**config.mk**
```make
export PLATFORM = ihp-sg13g2
export DESIGN_NAME = activate_seq
export DESIGN_NICKNAME = d
export VERILOG_FILES = /design/src/rtl/activate_seq.sv
export SDC_FILE = /design/constraint.sdc
export NUM_CORES = 2
export LEC_CHECK = 0
export BUFFER_PORTS_ARGS = -buffer_cell sg13g2_buf_4
export CORE_AREA = 20 20 501 504
export CTS_CLUSTER_DIAMETER = 50
export CTS_CLUSTER_SIZE = 7
export DETAILED_ROUTE_END_ITERATION = 7
export DIE_AREA = 0 0 521 524
export GPL_TIMING_DRIVEN = 0
export PLACE_DENSITY = 0.74
export SLEW_MARGIN = 20
export SYNTH_ARGS = -nofsm -noshare
export SYNTH_HDL_FRONTEND = slang
export SYNTH_SLANG_ARGS = --single-unit
```
**constraint.sdc**
```tcl
create_clock -name clk -period 1.3 [get_ports clk]
set_clock_uncertainty 0.1 [all_clocks]
set_input_delay 0.13 -clock clk [delete_from_list [all_inputs] [get_ports clk]]
set_output_delay 0.13 -clock clk [all_outputs]
set_load 0.005 [all_outputs]
```
**src/rtl/activate_seq.sv**
```systemverilog
// Time-multiplexes one shared activation lane across an INPUT_SIZE-element vector:
// issues one element per cycle, collects the lane's results, and presents them as a packed bus.
module activate_seq #(
    parameter int INPUT_SIZE = 20,
    parameter int BW_IN      = 32,
    parameter int BW_OUT     = 32,
    parameter int ACT_LAT    = 1
) (
    input  logic                         clk,
    input  logic                         rst_n,
    input  logic                         in_valid,
    output logic                         in_ready,
    input  logic [INPUT_SIZE*BW_IN-1:0]  vector_in_bus,
    output logic                         act_issue,
    output logic [BW_IN-1:0]             act_in,
    input  logic [BW_OUT-1:0]            act_out,
    output logic                         out_valid,
    input  logic                         out_ready,
    output logic [INPUT_SIZE*BW_OUT-1:0] result_bus,
    output logic                         busy,
    output logic [1:0]                   dbg_state
);

    // Handshakes: a transfer happens on a rising edge where valid and ready are both high;
    // valid holds its payload stable until that edge, and ready may be registered.
    localparam int CW = $clog2(INPUT_SIZE + 1);
    localparam logic [CW-1:0] LAST = CW'(INPUT_SIZE - 1);

    typedef enum logic [1:0] {
        IDLE  = 2'd0,
        ISSUE = 2'd1,
        DRAIN = 2'd2,
        DONE  = 2'd3
    } state_t;

    state_t                      state;
    logic [INPUT_SIZE*BW_IN-1:0] vec_q;
    logic [CW-1:0]               issue_idx;
    logic [CW-1:0]               rx_idx;
    logic [ACT_LAT-1:0]          ret_vld;
    logic                        rx_fire;
    logic [CW-1:0]               issue_nxt;

    // The oldest stage of the valid shift register marks the cycle whose act_out belongs to us.
    assign rx_fire   = ret_vld[ACT_LAT-1];
    assign issue_nxt = issue_idx + CW'(1);
    assign busy      = (state != IDLE);
    assign dbg_state = state;

    always_ff @(posedge clk or negedge rst_n) begin
        if (!rst_n) begin
            state      <= IDLE;
            in_ready   <= 1'b0;
            act_issue  <= 1'b0;
            act_in     <= '0;
            out_valid  <= 1'b0;
            result_bus <= '0;
            vec_q      <= '0;
            issue_idx  <= '0;
            rx_idx     <= '0;
            ret_vld    <= '0;
        end else begin
            ret_vld[0] <= act_issue;
            for (int i = 1; i < ACT_LAT; i++) begin
                ret_vld[i] <= ret_vld[i-1];
            end

            if (rx_fire) begin
                result_bus[rx_idx*BW_OUT +: BW_OUT] <= act_out;
                if (rx_idx != LAST) begin
                    rx_idx <= rx_idx + CW'(1);
                end
            end

            case (state)
                IDLE: begin
                    if (in_valid && in_ready) begin
                        vec_q     <= vector_in_bus;
                        act_issue <= 1'b1;
                        act_in    <= vector_in_bus[BW_IN-1:0];
                        issue_idx <= '0;
                        rx_idx    <= '0;
                        in_ready  <= 1'b0;
                        state     <= ISSUE;
                    end else begin
                        in_ready  <= 1'b1;
                    end
                end
                ISSUE: begin
                    // The issue index parks on the last element rather than wrapping.
                    if (issue_idx == LAST) begin
                        act_issue <= 1'b0;
                        act_in    <= '0;
                        state     <= DRAIN;
                    end else begin
                        issue_idx <= issue_nxt;
                        act_in    <= vec_q[issue_nxt*BW_IN +: BW_IN];
                    end
                end
                DRAIN: begin
                    if (rx_fire && rx_idx == LAST) begin
                        out_valid <= 1'b1;
                        state     <= DONE;
                    end
                end
                DONE: begin
                    if (out_ready) begin
                        out_valid <= 1'b0;
                        in_ready  <= 1'b1;
                        state     <= IDLE;
                    end
                end
                default: state <= IDLE;
            endcase
        end
    end

endmodule

```
# After elaboration in Yosys (flattened, before gate mapping)
# Cells that the tools add are included.
# totals
out_inout_bits	678
romBits	0
ramBits	0
inputBits	676
memories	0
latch_bits	0
reg_bits	1328
# op_classes
addsub	3
n_mux	25
n_bitwise	0
reduce_logical	14
multipliers	0
div	0
magnitude_cmp	0
shifts	3
n_eq_ne	11
# op_table
cell	n
$bwmux W640	1
$shift A32 B34 Y640 const A	1
$shiftx A32 B34 Y640	1
$shiftx A640 B11 Y32	1
$mux W32	2
$pmux W32 S2	1
$neg A10 Y34	1
$mux W5	6
$add A5 B1 Y5 const B	2
$eq A5 B5 Y1 const B	2
$ne A2 B2 Y1 const B	5
$pmux W5 S2	1
$reduce_and A3 Y1	3
$mux W2	4
$pmux W2 S4	1
$reduce_bool A2 Y1	4
$mux W1	6
$pmux W1 S2	3
$reduce_and A2 Y1	3
$ne A5 B5 Y1 const B	1
$eq A2 B2 Y1 const B	2
$reduce_and A4 Y1	1
$eq A2 B1 Y1 const B	1
$logic_and A1 B1 Y1	2
$logic_not A2 Y1	1

# Logic depth before layout (Yosys ltp)
# depth
word_depth	5
mapped_depth	11

# Least setup slack after synthesis
# No wires, ideal clock.
# synth_path
kind	reg-to-reg
from	register rx_idx[0]
to	register result_bus[123]
required_ns	1.082
setup_slack_ns	-0.046
stages_incl_launch_ff	12
path_buffers	6
t_arrival_ns	1.128
period_less_slack_ns	1.346
cell_sequence	dfrbpq_1 -> buf_8 -> nor2_2 -> and2_1 -> buf_8 -> nor3_2 -> buf_8 -> nand3b_1 -> buf_4 -> buf_16 -> buf_16 -> mux2_1
# synth_between
elab_chain_len	3
# synth_lines
item	line_no	text
from (decl)	39	logic [CW-1:0] rx_idx;
from (signal assigned)	71	rx_idx <= rx_idx + CW'(1);
$neg A10 Y34 (*)	69	result_bus[rx_idx*BW_OUT +: BW_OUT] <= act_out;
$shiftx A32 B34 Y640 / $shift A32 B34 Y640 (equally long branches)	69	
$bwmux W640 (*)	69	
to (signal, indexed assignment)	69	
to (decl)	19	output logic [INPUT_SIZE*BW_OUT-1:0] result_bus,
# Every way passes the cells marked *; elsewhere a longest branch is shown, timed or not.
# A chain may end at the register's enable or synchronous reset.

==> reports/qor.json <==
{
  "clkTransAtPathRegs": {"value": 30, "unit": "ps"},
  "area_fraction_of_the_dominant_cell_type_after_synthesis": {"value": 0.628},
  "timing.critical_path.cells": {"value": "buf_8 -> nor2b_2 -> buf_8 -> and3_2 -> nand3_1 -> buf_4 -> buf_16 -> buf_16 -> buf_1 -> o21ai_1"},
  "die_width": {"value": 521, "unit": "µm"},
  "floorplan.initialDensity": {"value": 0.449},
  "drive_gt1_frac": {"value": 0.349},
  "yosysWarningCount": {"value": 1},
  "critical_path_arrival": {"value": 2000, "unit": "ps"},
  "cts_htree_levels": {"value": 5},
  "final_cycle_utilization_of_the_critical_path": {"value": 1.38},
  "cellPowerDensity": {"value": 1310, "unit": "nW/µm²"},
  "yosysSeqAreaShare": {"value": 0.628},
  "syn_avg_cell_area": {"value": 24.3, "unit": "µm²"},
  "critPathRequiredTime": {"value": 1500, "unit": "ps"},
  "vias_in_the_first_global_route": {"value": 52700},
  "rrSetupSlack": {"value": -500, "unit": "ps"},
  "drcViolationCount": {"value": 0},
  "gp_congestion": {"value": 0.660},
  "clkSinkCount": {"value": 1328},
  "max_clock_freq": {"value": 556, "unit": "MHz"},
  "synthesized_netlist_cell_count": {"value": 4258},
  "nature_of_the_critical_path_endpoint": {"value": "flip-flop"},
  "worst_slew_pin_slew": {"value": 542, "unit": "ps"},
  "max-clock-path-buffers": {"value": 4},
  "timing.critical_path.slowest_cell_delay": {"value": 240, "unit": "ps"},
  "placeableCoreArea": {"value": 231000, "unit": "µm²"},
  "max_cap_viol_count": {"value": 0},
  "io_pins": {"value": 1354},
  "tapCellCount": {"value": 0},
  "antenna_found_initial": {"value": 15},
  "drt_iter0_markers": {"value": 6855},
  "placement_rows": {"value": 127},
  "drv_fanout": {"value": 1},
  "die-area": {"value": 273000, "unit": "µm²"},
  "finalSetupViolCount": {"value": 1424},
  "most_area_consuming_cells_after_synthesis": {"value": "sg13g2_dfrbpq_1 63%, sg13g2_mux2_1 14%, sg13g2_mux4_1 5.7%"},
  "critPathTopFamily": {"value": "buffers and inverters"},
  "crit_start": {"value": "ret_vld"},
  "viasPerCell": {"value": 7.73},
  "buffer_ports.inserted": {"value": 1321},
  "drt.antenna.violating_nets": {"value": 0},
  "run_status": {"value": "finished with violations"},
  "route.metal4.wl": {"value": 58400, "unit": "µm"},
  "overall_overflow_remaining_after_global_route": {"value": 0},
  "grt_start_max_net_pins": {"value": 17},
  "final-hold-violation-count": {"value": 0},
  "drtPass1Iterations": {"value": 5},
  "r2r_end": {"value": "result_bus[365]"},
  "fin_nets": {"value": 8071},
  "hold_path.class": {"value": "in -> reg"},
  "post-route-min-period": {"value": 1800, "unit": "ps"},
  "cpMaxStageDelayCell": {"value": "sg13g2_nand3_1"},
  "power": {"value": 221, "unit": "mW"},
  "post_synth_instance_area": {"value": 104000, "unit": "µm²"},
  "reg2reg_from": {"value": "ret_vld"},
  "tritoncts_clock_tree": {"value": "done"},
  "area_delta_synth_final": {"value": 62.3, "unit": "%"},
  "clk_latency": {"value": 490, "unit": "ps"},
  "metal2_length": {"value": 212000, "unit": "µm"},
  "worstSetupPathType": {"value": "reg -> reg"},
  "whs": {"value": 37.9, "unit": "ps"},
  "synth_commonest_cells": {"value": "1,328 x sg13g2_dfrbpq_1, 810 x sg13g2_mux2_1, 707 x sg13g2_nand2_1"},
  "clock_tree.root_cell": {"value": "sg13g2_buf_16"},
  "totalWireLength": {"value": 471000, "unit": "µm"},
  "die-height": {"value": 524, "unit": "µm"},
  "ys.flop_type": {"value": "sg13g2_dfrbpq_1"},
  "grt_setup_unrepaired": {"value": "true"},
  "worst_setup_path_start_kind": {"value": "flip-flop"},
  "failed_checks": {"value": "max-fanout violations, negative setup slack"},
  "synth_top_cell_by_area": {"value": "sg13g2_dfrbpq_1"},
  "fin_ws": {"value": -498, "unit": "ps"},
  "cts_inserted_buffers": {"value": 262},
  "path_buf_inv": {"value": 6},
  "power.static_leakage": {"value": 6310, "unit": "nW"},
  "grt.total_usage": {"value": 0.199},
  "post-synth-top-count-cell": {"value": "sg13g2_dfrbpq_1"},
  "finalMaxSlewViolations": {"value": 0},
  "hpwl": {"value": 310000, "unit": "µm"},
  "postSynthNetCount": {"value": 4934},
  "wire_per_inst": {"value": 63.0, "unit": "µm"},
  "yosys.cell_types.count": {"value": 32},
  "crit_path_max_fanout": {"value": 7},
  "endpoint": {"value": "result_bus[365]"},
  "synth-seq-cells": {"value": 1328},
  "vias": {"value": 57800},
  "worst_ir_drop_on_vdd": {"value": 31.3, "unit": "mV"},
  "ff2ff_path_depth": {"value": 10},
  "max-slew-margin-rel": {"value": 0.784},
  "global_route_wire_length_before_repair": {"value": 579000, "unit": "µm"},
  "pre_cts_ws": {"value": -1530, "unit": "ps"},
  "fill_cells": {"value": 7456},
  "setup_tns": {"value": -271380, "unit": "ps"},
  "wl_metal3": {"value": 190000, "unit": "µm"},
  "worstSetupPathDepth": {"value": 10}
}
[what timing repair did]
item | CTS | global route
resized for setup | 1336 | 295
hold buffers | 670 | 1
pin swaps | 316 | 163
hold endpoints to repair | 770 | 3
setup buffers | 245 | 114
setup endpoints to repair | 1562 | 1462
[worst min path at each step]
stage | start | endpoint | slack (ps) | depth (start not counted)
2_1_floorplan | act_issue | ret_vld | 110 | 0
3_5_place_dp | act_issue | ret_vld | 170 | 0
5_1_grt | act_out[10] | result_bus[266] | -270 | 2
3_3_place_gp | act_issue | ret_vld | 170 | 0
4_1_cts | act_out[10] | result_bus[106] | 6 | 2
6_report | act_out[10] | result_bus[266] | 40 | 2
[worst reg2reg max path, delay by kind of cell (launching register included)]
kind,cells,stage delay (ps)
compound gates,1,170
buf+inv,6,640
flops,1,180
simple gates,3,530
[logic make-up after synthesis]
group | synth area share
AND/OR/NAND/NOR | 0.0692
XOR/XNOR | 0.000841
flip-flops | 0.628
AO/OA/AOI/OAI | 0.0564
multiplexers | 0.199
buffers and inverters | 0.0463
[per-stage QoR]
step,std cells,instance area (µm²),utilization
global placement,5579,123000,0.532
detailed placement,6135,127000,0.550
CTS,7371,165000,0.714
finish,7481,168000,0.729
global route,7480,168000,0.729
floorplan,4258,104000,-
[final cells by class]
| cell class | count | area (µm²) | area share |
|---|---|---|---|
| inverters | 12 | 99.8 | 0.000593 |
| diodes | 9 | 49.0 | 0.000291 |
| clock buffers | 290 | 13000 | 0.0772 |
| multi-input cells | 2527 | 34300 | 0.204 |
| plain buffers | 369 | 8240 | 0.0490 |
| clock inverters | 51 | 356 | 0.00211 |
| flip-flops and latches | 1328 | 65100 | 0.387 |
| repair buffers | 2895 | 47000 | 0.280 |
[report_power, final]
group          switching (mW)  internal (mW)
registers                10.9           83.5
logic                    35.7           42.8
clock network            15.9           32.2
[per-layer routing]
layer / track usage / vias to the layer above / share of wire
Metal1: - / 22600 / -
Metal2: 0.470 / 29300 / 0.45
Metal3: 0.302 / 5451 / 0.40
Metal4: 0.0366 / 446 / 0.12
Metal5: 0.00829 / - / 0.022
[state kept, by name (all words and copies together) (netlist names)]
name / cells
vec_q: 640
ret_vld: 1
dbg_state: 2
act_in: 32
result_bus: 640
rx_idx: 5
in_ready: 1
issue_idx: 5
act_issue: 1
out_valid: 1
[layout by cell type (no fill, tap or decap), types with 3 or more instances in the layout]
cell / n
sg13g2_a21oi_1: 42
sg13g2_dlygate4sd3_1: 671
sg13g2_nand2_2: 132
sg13g2_mux4_1: 156
sg13g2_or2_1: 3
sg13g2_nor2b_1: 5
sg13g2_xnor2_1: 5
sg13g2_buf_8: 256
sg13g2_nor2_1: 43
sg13g2_a21o_2: 7
sg13g2_nand3b_1: 5
sg13g2_antennanp: 9
sg13g2_and2_1: 5
sg13g2_nand4_1: 3
sg13g2_nor2b_2: 4
sg13g2_buf_2: 154
sg13g2_a21oi_2: 9
sg13g2_nor3_2: 5
sg13g2_a22oi_1: 36
sg13g2_nand2_1: 579
sg13g2_mux2_1: 810
sg13g2_a221oi_1: 5
sg13g2_dfrbpq_1: 1318
sg13g2_buf_16: 567
sg13g2_nand2b_1: 3
sg13g2_inv_4: 11
sg13g2_a21o_1: 24
sg13g2_nor2_2: 10
sg13g2_inv_1: 38
sg13g2_inv_2: 13
sg13g2_buf_1: 485
sg13g2_o21ai_1: 498
sg13g2_nand3_1: 129
sg13g2_buf_4: 1421
sg13g2_dfrbpq_2: 10
(Power assumes the default switching activity.)
